===== src/rtl/reg_alu_core.sv =====
// reg_alu_core - multi-cycle, single-issue execute unit with an internal
// register file and a registered flag set.
//
// One instruction is accepted per valid/ready handshake. It then walks
// IDLE -> READ -> EXEC -> RESP. Illegal opcodes go straight from IDLE to RESP.
//
// Ports
//   clk, rst_n       : clock (rising edge) and asynchronous active-low reset
//   in_valid/in_ready: instruction handshake; accepted when both are high
//   opcode,rd,rs1,rs2: operation, destination index and source indices
//   imm              : immediate operand for LDI
//   out_valid        : one-cycle completion pulse, high during RESP
//   res,cf,zf,sf,vf  : result and flags of the last legal completion
//   invalid          : the last completed opcode was illegal
module reg_alu_core #(
    parameter  int WIDTH = 8,
    parameter  int NREGS = 16,
    localparam int AW    = $clog2(NREGS)
) (
    input  logic             clk,
    input  logic             rst_n,
    input  logic             in_valid,
    output logic             in_ready,
    input  logic [2:0]       opcode,
    input  logic [AW-1:0]    rd,
    input  logic [AW-1:0]    rs1,
    input  logic [AW-1:0]    rs2,
    input  logic [WIDTH-1:0] imm,
    output logic             out_valid,
    output logic [WIDTH-1:0] res,
    output logic             cf,
    output logic             zf,
    output logic             sf,
    output logic             vf,
    output logic             invalid
);

    localparam logic [2:0] OP_AND = 3'b000;
    localparam logic [2:0] OP_OR  = 3'b001;
    localparam logic [2:0] OP_ADD = 3'b010;
    localparam logic [2:0] OP_SUB = 3'b011;
    localparam logic [2:0] OP_LDI = 3'b100;
    localparam logic [2:0] OP_XOR = 3'b101;
    localparam logic [2:0] OP_CMP = 3'b110;
    localparam logic [2:0] OP_ILL = 3'b111;

    typedef enum logic [1:0] {IDLE, READ, EXEC, RESP} state_t;

    typedef struct packed {
        logic [2:0]       op;
        logic [AW-1:0]    rd;
        logic [AW-1:0]    rs1;
        logic [AW-1:0]    rs2;
        logic [WIDTH-1:0] imm;
    } instr_t;

    state_t                       state, state_n;
    instr_t                       ins;
    logic [NREGS-1:0][WIDTH-1:0]  regs;
    logic [WIDTH-1:0]             a, b;
    logic [WIDTH-1:0]             alu_res;
    logic                         alu_cf, alu_vf;
    logic [WIDTH:0]               sum, diff;
    logic                         accept;

    assign in_ready  = (state == IDLE);
    assign out_valid = (state == RESP);
    assign accept    = in_valid && in_ready;

    // ---------------- FSM ----------------
    always_ff @(posedge clk or negedge rst_n) begin
        if (!rst_n) state <= IDLE;
        else        state <= state_n;
    end

    always_comb begin
        state_n = state;
        case (state)
            IDLE: if (accept) state_n = (opcode == OP_ILL) ? RESP : READ;
            READ: state_n = EXEC;
            EXEC: state_n = RESP;
            RESP: state_n = IDLE;
            default: state_n = IDLE;
        endcase
    end

    // ---------------- instruction and operand latches ----------------
    always_ff @(posedge clk or negedge rst_n) begin
        if (!rst_n) begin
            ins <= '0;
            a   <= '0;
            b   <= '0;
        end else begin
            if (accept) ins <= '{op: opcode, rd: rd, rs1: rs1, rs2: rs2, imm: imm};
            // Operands are captured before the EXEC write, so rs==rd sees
            // the old value.
            if (state == READ) begin
                a <= regs[ins.rs1];
                b <= regs[ins.rs2];
            end
        end
    end

    // ---------------- ALU ----------------
    // One extra bit holds the carry out of ADD and the borrow of SUB/CMP.
    assign sum  = {1'b0, a} + {1'b0, b};
    assign diff = {1'b0, a} - {1'b0, b};

    always_comb begin
        alu_res = '0;
        alu_cf  = 1'b0;
        alu_vf  = 1'b0;
        case (ins.op)
            OP_AND: alu_res = a & b;
            OP_OR:  alu_res = a | b;
            OP_XOR: alu_res = a ^ b;
            OP_LDI: alu_res = ins.imm;
            OP_ADD: begin
                alu_res = sum[WIDTH-1:0];
                alu_cf  = sum[WIDTH];
                alu_vf  = (a[WIDTH-1] == b[WIDTH-1]) && (sum[WIDTH-1] != a[WIDTH-1]);
            end
            OP_SUB, OP_CMP: begin
                alu_res = diff[WIDTH-1:0];
                alu_cf  = diff[WIDTH];
                alu_vf  = (a[WIDTH-1] != b[WIDTH-1]) && (diff[WIDTH-1] != a[WIDTH-1]);
            end
            default: ;
        endcase
    end

    // ---------------- result, flags, invalid ----------------
    always_ff @(posedge clk or negedge rst_n) begin
        if (!rst_n) begin
            res     <= '0;
            cf      <= 1'b0;
            zf      <= 1'b0;
            sf      <= 1'b0;
            vf      <= 1'b0;
            invalid <= 1'b0;
        end else if (state == EXEC) begin
            res     <= alu_res;
            cf      <= alu_cf;
            zf      <= (alu_res == '0);
            sf      <= alu_res[WIDTH-1];
            vf      <= alu_vf;
            invalid <= 1'b0;
        end else if (accept && opcode == OP_ILL) begin
            // Illegal op leaves result and flags untouched.
            invalid <= 1'b1;
        end
    end

    // ---------------- register file (single write port) ----------------
    always_ff @(posedge clk or negedge rst_n) begin
        if (!rst_n)
            regs <= '0;
        else if (state == EXEC && ins.op != OP_CMP)
            regs[ins.rd] <= alu_res;
    end

endmodule

===== config.mk =====
export PLATFORM = asap7
export DESIGN_NAME = reg_alu_core
export DESIGN_NICKNAME = d
export VERILOG_FILES = /design/src/rtl/reg_alu_core.sv
export SDC_FILE = /design/constraint.sdc
export NUM_CORES = 1
export LEC_CHECK = 0
export BUFFER_PORTS_ARGS = -buffer_cell BUFx3_ASAP7_75t_R
export CAP_MARGIN = 25
export CELL_PAD_IN_SITES_DETAIL_PLACEMENT = 1
export CELL_PAD_IN_SITES_GLOBAL_PLACEMENT = 2
export CORE_UTILIZATION = 42
export CORNER = WC
export CTS_CLUSTER_DIAMETER = 10
export DETAILED_ROUTE_END_ITERATION = 16
export HOLD_SLACK_MARGIN = 6.0
export PLACE_DENSITY_LB_ADDON = 0.1
export SLEW_MARGIN = 10
export SYNTH_ARGS = -nofsm -noshare
export SYNTH_HDL_FRONTEND = slang
export SYNTH_SLANG_ARGS = --single-unit
export TNS_END_PERCENT = 20

===== constraint.sdc =====
# times in ps, capacitances in fF
create_clock -name clk -period 735 [get_ports clk]
set_input_delay 36.75 -clock clk [delete_from_list [all_inputs] [get_ports clk]]
set_output_delay 36.75 -clock clk [all_outputs]
set_load 1 [all_outputs]

Word level (Yosys, flattened, before mapping):

Index checks and enable logic that the tools add are counted.

* output and inout port bits: 15
* logic and storage cells: 81
* register bits: 182

* add/subtract/negate cells: 2
* order comparisons: 4
* reductions and logical operators: 11
* bitwise operators: 3
* equal/unequal tests: 16
* multiplexer cells: 15

Operators with widths (count)
* bitwise mux 128 bit: 1
* binary-select mux 8 bit (select 4 bit): 2
* one-hot mux 8 bit (6 select lines): 1
* demux 8 bit (select 4 bit): 1
* two-way mux 8 bit: 3
* < comparator 4 x 5 -> 1 bit, second input constant: 3
* == test 3 bit, second input constant: 4
* adder 8 x 8 -> 9 bit: 1
* subtractor 8 x 8 -> 9 bit: 1
* AND 8 bit: 1
* logical NOT 8 bit: 1
* bitwise OR 8 bit: 1
* one-hot mux 2 bit (4 select lines): 1
* XOR 8 bit: 1
* == test 3 x 2 -> 1 bit, second input constant: 2
* logical AND 1 bit: 6
* == test 2 bit, second input constant: 2
* greater-or-equal comparator 4 x 1 -> 1 bit, second input constant: 1
* two-way mux 2 bit: 2
* one-hot mux 1 bit (2 select lines): 2
* == test 3 x 1 -> 1 bit, second input constant: 1
* logical NOT 3 bit: 1
* != test 1 bit: 3
* != test 3 bit, second input constant: 1
* other kinds (7): 8

Depth between registers and ports, before layout:

Gate-level depths: netlist of the first run.

* word-level depth: 5
* mapped depth: 12
* depth with buffers taken out: 10

Worst setup path after synthesis of the first run:

No wires, ideal clock.

* path type: flip-flop to flip-flop
* start point: reg a[0]
* end point: reg regs[62] (netlist bit)
* library setup time: 34.6 ps
* period minus slack after synthesis: 625.3 ps
* path slack: 109.7 ps
* stages on the path, launching flop included: 13
* arrival time: 590.7 ps
* path through: DFFASRHQNx1 OR2x2 INVx1 FAx1 MAJx2 MAJx2 MAJx2 MAJx2 XOR2x2 AO221x1 BUFx3 BUFx6f OA21x2

* word-level cells in the longest chain between the ends: 3
* elaborated cells on any way between the ends: 4
* those cells by class: add/sub (2); mux (2)

Ends and longest elaborated chain
* start, declared: line 60 `logic [WIDTH-1:0] a, b;`
* start signal, assigned: line 98 `a <= regs[ins.rs1];`
* subtractor 8 x 8 -> 9 bit or adder 8 x 8 -> 9 bit (tied branches): line 107, 106
* one-hot mux 8 bit (6 select lines) *: line 113 `case (ins.op)`
* bitwise mux 128 bit *: line 159 `regs[ins.rd] <= alu_res;`
* end signal, assigned by index: line 159
* end, declared: line 59 `logic [NREGS-1:0][WIDTH-1:0] regs;`

Every way passes the cells marked *; elsewhere a longest branch is shown, timed or not.
A chain may end at the register's enable or synchronous reset.

Final worst setup path of the first run:

* start point: reg b[1]
* end point: reg regs[54] (netlist bit)

* word-level cells in the longest chain between the ends: 3
* elaborated cells on any way between the ends: 4
* those cells by class: add/sub (2); mux (2)

Ends and longest elaborated chain
* start, declared: line 60
* start signal, assigned: line 99 `b <= regs[ins.rs2];`
* subtractor 8 x 8 -> 9 bit or adder 8 x 8 -> 9 bit (tied branches): line 107, 106
* one-hot mux 8 bit (6 select lines) *: line 113
* bitwise mux 128 bit *: line 159

Marks and branches as above.

==> impl_metrics.json, run 1 <==
{
  "status": "finished, final reports clean",
  "timing.final.max_slew_violations": 0,
  "critical_path.max_fanout": 8,
  "ff_latch_area_um2": 68.6,
  "insertion_delay_ps": 137,
  "m4_length_um": 417,
  "synth_top_area_cell": "DFFASRHQNx1",
  "ctsHtreeMaxLevel": 4,
  "layout.cells.most_common": "NAND2x1",
  "final.period_utilization_pct": 88.9,
  "clk_transition_reported_paths_ps": 27,
  "setup.worst_path.start_class": "register",
  "route.antenna.remaining_nets": 0,
  "synthesis.area_per_instance_um2": 0.132,
  "multi_input_comb_area_um2": 89.1,
  "via_count": 13500,
  "vias_in_the_first_global_route": 12200,
  "timing.critical_path.slowest_cell_delay_ps": 116,
  "final-setup-viol-count": 0,
  "synth_ff_type": "DFFASRHQNx1",
  "max_freq_mhz": 1530,
  "cp-end-kind": "register",
  "timing.critical_path.cells": "INVx1, FAx1, MAJx2, MAJx2, MAJx2, MAJx2, XOR2x2, AO221x1, BUFx2, OA21x2",
  "criticalPathCategory": "reg2reg",
  "grt_util_all_layers_pct": 12.4,
  "drv_cap": 0,
  "power.leakage_nw": 1770,
  "fp.coreArea_um2": 402,
  "worstPathArrival_ps": 757,
  "cts-root-to-sink-buffers": 2,
  "vdd_ir_drop_max_mv": 3.56,
  "detail_route.wl_per_cell_um": 2.88,
  "total_power_w": 0.00188,
  "area_delta_synth_final_pct": 13.6,
  "post_route_cells_drive_above_1_share_pct": 36.0,
  "rr_worst_depth": 10,
  "clock_sink_count": 181,
  "drc": 0,
  "reg2reg_to": "regs[54]",
  "tritoncts": "done",
  "slew_headroom_pct": 14.2,
  "final.fill_count": 2760,
  "finalWirelength_mm": 4.98,
  "synthesis.yosys.warnings": 1,
  "clk_root_buffer_cell": "BUFx4",
  "timing.setup.tns_ps": 0,
  "finalWeightedCongestion": 0.581,
  "synth_top_cell_area_share_pct": 40.1,
  "fp-row-count": 74,
  "drt-m2-wl_mm": 1.99,
  "synthDistinctLibCells": 42,
  "yosys_register_bits": 181,
  "final_cell_mix": "NAND2x1 (222), DFFASRHQNx1 (181), TIEHIx1 (181)",
  "global_route.overflow_total": 0,
  "number_of_instances_in_the_synthesized_netlist": 1297,
  "cell_type_of_the_slowest_stage_on_the_worst_timing_path": "DFFASRHQNx1",
  "rr_startpoint": "b[1]",
  "placement.io_buffers": 40,
  "top_signal_layer_used": "M5",
  "yosysSeqAreaShare_pct": 40.1,
  "worst_hold_path_type": "in2async",
  "finalNetCount": 1594,
  "grt_pass1_wl_mm": 7.26,
  "path_common_cell": "MAJx2",
  "finalClockSkew_ps": 9.38,
  "boundaryPins": 41,
  "detail_route.iter0.violations": 316,
  "first_pass_iters": 6,
  "cts_buf_count": 17,
  "critical_path_required_ps": 838,
  "detail_route.vias_per_cell": 7.82,
  "netlist_top_cells_area": "DFFASRHQNx1 (40%), NAND2x1 (11%), OA211x2 (9.2%)",
  "grt_setup_unrepaired": "false",
  "route.m3.wl_mm": 2.50,
  "grt_max_degree": 85,
  "die_footprint_um2": 493,
  "timing.final.hold_violations": 0,
  "floorplan.die.width_um": 22.2,
  "dp_hpwl_mm": 3.17,
  "mappedNetlistArea_um2": 171,
  "die_height_um": 22.2,
  "initial_core_util_pct": 42.6,
  "num_antenna_cells": 0,
  "worstMarginPinSlew_ps": 274,
  "power_per_cell_area_mw_per_mm2": 9680,
  "timing.reg2reg.setup_slack_ps": 81,
  "finalWorstPathRequiredPeriod_ps": 654,
  "postSynth.asyncResetShare_pct": 100
}
-- metrics by stage --
stage	setup WS (ps)	area [µm²]	hold slack, ps	util, %	instances
6_report	81.3	195	20.9	48.4	1727
4_1_cts	80.2	194	6.29	48.3	1725
3_5_place_dp	86.1	182	71.2	45.2	1595
2_1_floorplan	110	179	8.50	-	1477
3_3_place_gp	89.1	182	70.9	45.2	1595
5_1_grt	59.4	195	12.9	48.4	1727
-- sequential cells by signal, indices dropped and copies added (netlist names) --
name,cells
a,8
vf,1
zf,1
regs,128
b,8
invalid,1
cf,1
res,8
state,2
ins,23
-- routing by layer --
layer	global-route usage, %	vias to the layer above
M7	0	-
M6	0	0
M5	2.18	0
M4	2.84	55
M3	25.4	725
M2	30.0	7919
M1	-	4798
-- power breakdown --
part | internal, W | leakage [nW] | switching, W | total, W
clock network | 0.0000959 | 101 | 0.0000939 | 0.000190
logic | 0.000587 | 1240 | 0.000600 | 0.00119
registers | 0.000389 | 424 | 0.000116 | 0.000506
-- synth_stat cells, types with 2 or more instances --
cell type	n
OA222x2	5
MAJx2	9
AO21x1	110
OR2x2	7
FAx1	2
AOI21x1	3
AND3x1	35
NOR2x1	46
OA21x2	151
AND2x2	23
BUFx2	100
OAI21x1	4
BUFx3	4
AOI22x1	2
NAND3x1	2
XNOR2x2	6
DFFASRHQNx1	181
INVx2	3
NAND2x1	222
AO22x1	2
BUFx6f	7
AOI221x1	5
AO221x1	5
AND4x1	2
OA31x2	2
XOR2x2	8
OA211x2	135
XNOR2x1	4
OR4x1	3
INVx1	107
OR3x1	91
-- layout make-up --
cell class              count  share of cell area (%)
clock buffers              20                    2.04
clock inverters            12                   0.682
inverters                 110                    2.50
multi-input cells         894                    45.8
flip-flops and latches    181                    35.3
well taps                 148                    2.22
tie cells                 181                    4.07
repair buffers            181                    7.46
-- cell families after synthesis --
group | after synthesis | synth area share (%)
simple gates | 434 | 22.4
compound gates | 431 | 27.0
xor+xnor | 18 | 1.72
other cells | 1 | 0.0255
buf+inv | 221 | 7.89
flops | 181 | 40.1
fa+ha+maj | 11 | 0.928
-- worst max-delay path by stage --
stage | startpoint | end | slack (ps) | cells after the start
final | b[1] | regs[54] | 81 | 10
after global routing | a[0] | regs[54] | 59 | 11
after CTS | a[0] | regs[54] | 80 | 11
after detailed placement | a[0] | regs[46] | 86 | 11
after global placement | a[0] | regs[46] | 89 | 11
after floorplan | a[0] | regs[62] | 110 | 12
-- timing repair --
| item | in CTS | in global routing |
|---|---|---|
| endpoints found under the setup margin | 0 | 0 |
| hold buffers | 98 | 2 |
| hold endpoints to repair | 110 | 2 |
| setup buffers | 0 | 0 |
-- worst max-delay path, delay by kind of cell, from the launching register on --
family	cells	cell delay (ps)
compound gates	2	87
fa+ha+maj	5	254
flops	1	116
xor+xnor	1	53
buf+inv	2	110
(Power assumes the default switching activity.)
==> run 2: changes to the inputs <==
--- a/config.mk
+++ b/config.mk
@@ -14,8 +14,8 @@
 export CTS_CLUSTER_DIAMETER = 10
 export DETAILED_ROUTE_END_ITERATION = 16
 export HOLD_SLACK_MARGIN = 6.0
+export MAX_ROUTING_LAYER = M5
 export PLACE_DENSITY_LB_ADDON = 0.1
-export SLEW_MARGIN = 10
 export SYNTH_ARGS = -nofsm -noshare
 export SYNTH_HDL_FRONTEND = slang
 export SYNTH_SLANG_ARGS = --single-unit
==> impl_metrics.json, run 2 (synthesis results as in run 1) <==
{
  "status": "finished, final reports clean",
  "clk_transition_reported_paths_ps": 28,
  "rr_startpoint": "a[0]",
  "cell_type_of_the_slowest_stage_on_the_worst_timing_path": "DFFASRHQNx1",
  "tritoncts": "done",
  "grt_setup_unrepaired": "false",
  "top_regs": "regs: 128 flops, ins: 23 flops",
  "final.period_utilization_pct": 89.3,
  "ctsHtreeMaxLevel": 4,
  "slew_headroom_pct": 11.2,
  "route.antenna.remaining_nets": 0,
  "insertion_delay_ps": 138,
  "setup.worst_path.start_class": "register",
  "path_common_cell": "MAJx2",
  "crit_start": "a[0]",
  "cp-end-kind": "register",
  "global_route.overflow_total": 0,
  "first_pass_iters": 4,
  "die_footprint_um2": 493,
  "grt_max_degree": 73,
  "reg2reg_to": "regs[70]",
  "fp.coreArea_um2": 402,
  "postPlaceCellArea_um2": 182,
  "power.leakage_nw": 1760,
  "registers.top_by_ff_count": "regs",
  "worstMarginPinSlew_ps": 284,
  "globalRoutem3Util_pct": 24.9,
  "placement.io_buffers": 40,
  "area_delta_synth_final_pct": 13.5,
  "detail_route.iter0.violations": 280,
  "holdPathStages": 6,
  "clk_root_buffer_cell": "BUFx4",
  "drc": 0,
  "finalHoldWorstSlack_ps": 30.5,
  "critical_path_required_ps": 837,
  "dp_hpwl_mm": 3.17,
  "worstPathArrival_ps": 759,
  "route.m3.wl_mm": 2.44,
  "hold_path_end": "ins[3]",
  "finalWorstPathRequiredPeriod_ps": 656,
  "floorplan.die.width_um": 22.2,
  "grt_pass1_wl_mm": 7.17,
  "timing.final.hold_violations": 0,
  "grt_m2_usage_pct": 29.9,
  "place_ws_ps": 87.4,
  "final_area_um2": 194,
  "timing.critical_path.slowest_cell_delay_ps": 115,
  "finalWeightedCongestion": 0.647,
  "timing.critical_path.cells": "OR2x2, INVx1, FAx1, MAJx2, MAJx2, MAJx2, MAJx2, XOR2x2, AO221x1, BUFx2, OA21x2",
  "post_route_cells_drive_above_1_share_pct": 36.1,
  "layout.cells.most_common": "NAND2x1",
  "place_inst": 1597,
  "drt-m2-wl_mm": 2.01,
  "critical_path.max_fanout": 9,
  "initial_core_util_pct": 42.6,
  "worstHoldStart": "imm[3]",
  "final-setup-viol-count": 0,
  "largest_register_ffs": 128,
  "timing.setup.tns_ps": 0,
  "die_height_um": 22.2,
  "timing.reg2reg.setup_slack_ps": 79,
  "gr-usage-m4_pct": 2.72,
  "detail_route.wl_per_cell_um": 2.86,
  "grt_busiest_layer": "M2",
  "fp-row-count": 74,
  "finalClockSkew_ps": 10.0,
  "finalWirelength_mm": 4.95,
  "timing.final.ws_setup_ps": 78.5,
  "m4_length_um": 405,
  "finalNetCount": 1597,
  "criticalPathCategory": "reg2reg",
  "detail_route.vias_per_cell": 7.79,
  "drv_cap": 0,
  "vdd_ir_drop_max_mv": 3.03,
  "finish.cell_count_without_fillers": 1729,
  "clock_sink_count": 181,
  "max_freq_mhz": 1520,
  "boundaryPins": 41,
  "cts-root-to-sink-buffers": 2,
  "grt_util_all_layers_pct": 16.0,
  "worst_hold_path_type": "in2reg",
  "timing.final.max_slew_violations": 0,
  "rr_worst_depth": 11,
  "vias_in_the_first_global_route": 12000,
  "num_antenna_cells": 0,
  "cts_buf_count": 17,
  "power_per_cell_area_mw_per_mm2": 9660,
  "final_cell_mix": "NAND2x1 (222), DFFASRHQNx1 (181), TIEHIx1 (181)",
  "via_count": 13500,
  "final.fill_count": 2749
}
==> run 2: changes by cell type in the layout (fill, tap and decap cells not counted), sizes merged <==
cell	change
BUF	+1
CKINVDC	-1
INV	+2
==> run 2: cell type report <==
type                       instances  area (µm²)  share of cell area, %
clock buffer                      18        3.57                   1.84
clock inverter                    13        1.24                  0.638
inverter                         110        4.87                   2.51
multi-input combinational        894        89.1                   45.9
sequential                       181        68.6                   35.3
tap                              148        4.32                   2.22
tie                              181        7.92                   4.07
timing repair buffer             184        14.7                   7.56
==> run 2: per-stage QoR <==
stage | utilization (%) | total power [W]
floorplan | - | 0.00148
global placement | 45.2 | 0.00166
detailed placement | 45.2 | 0.00167
CTS | 48.3 | 0.00187
global route | 48.3 | 0.00195
finish | 48.3 | 0.00188
==> run 2: how the worst max path moves through the flow <==
stage | slack, ps | endpoint | cells past startpoint
after floorplan | 110 | regs[62] | 12
after global placement | 88 | regs[46] | 11
after detailed placement | 87 | regs[70] | 11
after CTS | 79 | regs[126] | 11
after global routing | 60 | regs[70] | 11
final | 79 | regs[70] | 11
==> run 2: worst max-delay path, delay by kind of cell, from the launching register on <==
family          cells  cell delay (ps)
fa+ha+maj           5              235
flops               1              115
buf+inv             2               76
simple gates        1               53
xor+xnor            1               53
compound gates      2               88
==> run 2: layer usage <==
| layer | up-vias | share of wire, % |
|---|---|---|
| M1 | 4802 | - |
| M2 | 7894 | 41 |
| M3 | 711 | 49 |
| M4 | 69 | 8.2 |
| M5 | 0 | 1.9 |
| M6 | 0 | 0 |
| M7 | - | 0 |
==> run 2: where the power goes <==
group	switching [W]	total, W	internal (W)
combinational	0.000603	0.00119	0.000588
clock	0.0000946	0.000183	0.0000880
sequential	0.000113	0.000503	0.000389
total	0.000810	0.00188	0.00107
==> run 2: repair_timing <==
item / CTS / global route
hold buffers: 99 / 2
setup buffers: 0 / 0
endpoints found under the hold margin: 98 / 2
==> run 3: changes to the inputs <==
--- a/config.mk
+++ b/config.mk
@@ -9,7 +9,7 @@
 export CAP_MARGIN = 25
 export CELL_PAD_IN_SITES_DETAIL_PLACEMENT = 1
 export CELL_PAD_IN_SITES_GLOBAL_PLACEMENT = 2
-export CORE_UTILIZATION = 42
+export CORE_UTILIZATION = 25
 export CORNER = WC
 export CTS_CLUSTER_DIAMETER = 10
 export DETAILED_ROUTE_END_ITERATION = 16
==> impl_metrics.json, run 3 (synthesis results as in run 1) <==
{
  "layout.cells.most_common": "NAND2x1",
  "detail_route.vias_per_cell": 7.26,
  "die_footprint_um2": 794,
  "timing.final.max_slew_violations": 0,
  "vdd_ir_drop_max_mv": 2.74,
  "final-setup-viol-count": 0,
  "cts_setup_buffers": 0,
  "power.leakage_nw": 1800,
  "die_height_um": 28.2,
  "final.fill_count": 3758,
  "top_signal_layer_used": "M5",
  "top_regs": "regs: 128 flops, ins: 23 flops",
  "insertion_delay_ps": 121,
  "critical_path.n_buffers_inverters": 2,
  "largest_register_ffs": 128,
  "post_route_cells_drive_above_1_share_pct": 35.4,
  "route.m3.wl_mm": 2.71,
  "criticalPathCategory": "reg2reg",
  "registers.top_by_ff_count": "regs",
  "clk_root_buffer_cell": "BUFx8",
  "global_route.overflow_total": 0,
  "setup.worst_path.start_class": "register",
  "finalWorstPathRequiredPeriod_ps": 668,
  "finalWeightedCongestion": 0.615,
  "critical_path_required_ps": 819,
  "num_antenna_cells": 0,
  "boundaryPins": 41,
  "clock_sink_count": 181,
  "timing.reg2reg.setup_slack_ps": 67,
  "floorplan.die.width_um": 28.2,
  "power.switching_fraction_pct": 42.8,
  "drt-m2-wl_mm": 2.44,
  "vias_in_the_first_global_route": 11800,
  "first_pass_iters": 5,
  "cts_buf_count": 17,
  "dp_hpwl_mm": 3.70,
  "grt_pass1_wl_mm": 7.85,
  "m4_length_um": 203,
  "netSwitchingPower_w": 0.000841,
  "internal_power_w": 0.00112,
  "grt_setup_unrepaired": "false",
  "detail_route.iter0.violations": 315,
  "rr_worst_depth": 10,
  "worst_hold_path_type": "in2async",
  "worstPathArrival_ps": 752,
  "grt_max_degree": 74,
  "fp-row-count": 96,
  "path_common_cell": "MAJx2",
  "cp-end-kind": "register",
  "reg2reg_to": "regs[86]",
  "initial_core_util_pct": 25.3,
  "clk_transition_reported_paths_ps": 21,
  "cell_type_of_the_slowest_stage_on_the_worst_timing_path": "DFFASRHQNx1",
  "fp.coreArea_um2": 677,
  "timing.critical_path.slowest_cell_delay_ps": 114,
  "total_power_w": 0.00197,
  "drv_cap": 0,
  "timing.critical_path.cells": "INVx1, FAx1, MAJx2, MAJx2, MAJx2, MAJx2, XOR2x2, AO221x1, BUFx3, OA21x2",
  "max_freq_mhz": 1500,
  "area_delta_synth_final_pct": 15.7,
  "combinationalPowerShare_pct": 61.9,
  "worstMarginPinSlew_ps": 246,
  "finalClockSkew_ps": 10.1,
  "route.antenna.remaining_nets": 0,
  "detail_route.wl_per_cell_um": 3.01,
  "rr_startpoint": "b[1]",
  "timing.final.hold_violations": 0,
  "placement.io_buffers": 40,
  "cts-root-to-sink-buffers": 2,
  "sequentialPowerShare_pct": 25.6,
  "critical_path.top_delay_family": "adder cells",
  "drc": 0,
  "critical_path.max_fanout": 17,
  "final_cell_mix": "NAND2x1 (222), DFFASRHQNx1 (181), TIEHIx1 (181)",
  "finalWirelength_mm": 5.43,
  "finalNetCount": 1578,
  "tritoncts": "done",
  "clock_network_power_share_pct": 12.5,
  "grt_util_all_layers_pct": 10.8,
  "power_per_cell_area_mw_per_mm2": 9920,
  "status": "finished, final reports clean",
  "final.period_utilization_pct": 90.9,
  "timing.setup.tns_ps": 0,
  "via_count": 13100,
  "ctsHtreeMaxLevel": 4,
  "slew_headroom_pct": 23.2
}
run 3: timing repair:
item | 4_1_cts | 5_1_grt
setup endpoints to repair | 0 | 0
hold endpoints to repair | 88 | 0
hold buffers | 75 | 0
run 3: cell type report:
| class | count | area (µm²) | share of cell area (%) |
|---|---|---|---|
| sequential | 181 | 68.6 | 34.6 |
| tap | 241 | 7.03 | 3.55 |
| clock buffer | 21 | 5.93 | 2.99 |
| tie | 181 | 7.92 | 4.00 |
| timing repair buffer | 165 | 13.4 | 6.75 |
| multi-input combinational | 894 | 89.1 | 45.0 |
| inverter | 110 | 4.88 | 2.46 |
| clock inverter | 11 | 1.31 | 0.662 |
run 3: power by group through the flow:
stage | clock (W) | sequential [W] | combinational (W)
after detailed placement | 0 | 0.000509 | 0.00120
after floorplan | 0 | 0.000476 | 0.00101
final | 0.000247 | 0.000503 | 0.00122
after global placement | 0 | 0.000509 | 0.00120
after global routing | 0.000261 | 0.000514 | 0.00129
after CTS | 0.000253 | 0.000505 | 0.00123
run 3: through the flow:
stage	util [%]	hold slack [ps]	cells	worst slack, ps	instance area (µm²)
after floorplan	-	8.50	1477	110	179
after global placement	27.4	70.9	1697	72.7	185
after detailed placement	27.4	71.3	1697	71.1	185
after CTS	29.3	10.6	1804	66.6	198
after global routing	29.3	11.6	1804	40.8	198
final	29.3	12.7	1804	66.6	198
run 3: worst register-to-register path, stage by stage (launching register included):
cell         delay [ps]
DFFASRHQNx1         114
INVx1                62
FAx1                 62
MAJx2                56
MAJx2                47
MAJx2                45
MAJx2                43
XOR2x2               53
AO221x1              41
BUFx3                55
OA21x2               57
run 3: how the worst max path moves through the flow:
stage	cells past startpoint	from	endpoint
6_report	10	b[1]	regs[86]
3_5_place_dp	10	b[1]	regs[70]
2_1_floorplan	12	a[0]	regs[62]
4_1_cts	10	b[1]	regs[86]
3_3_place_gp	10	b[1]	regs[70]
5_1_grt	10	b[1]	regs[86]
run 3: per-layer routing:
metal	GRT usage, %	up-vias
M7	-	-
M6	-	0
M5	1.57	0
M4	1.28	58
M3	17.2	414
M2	20.3	7857
M1	-	4764
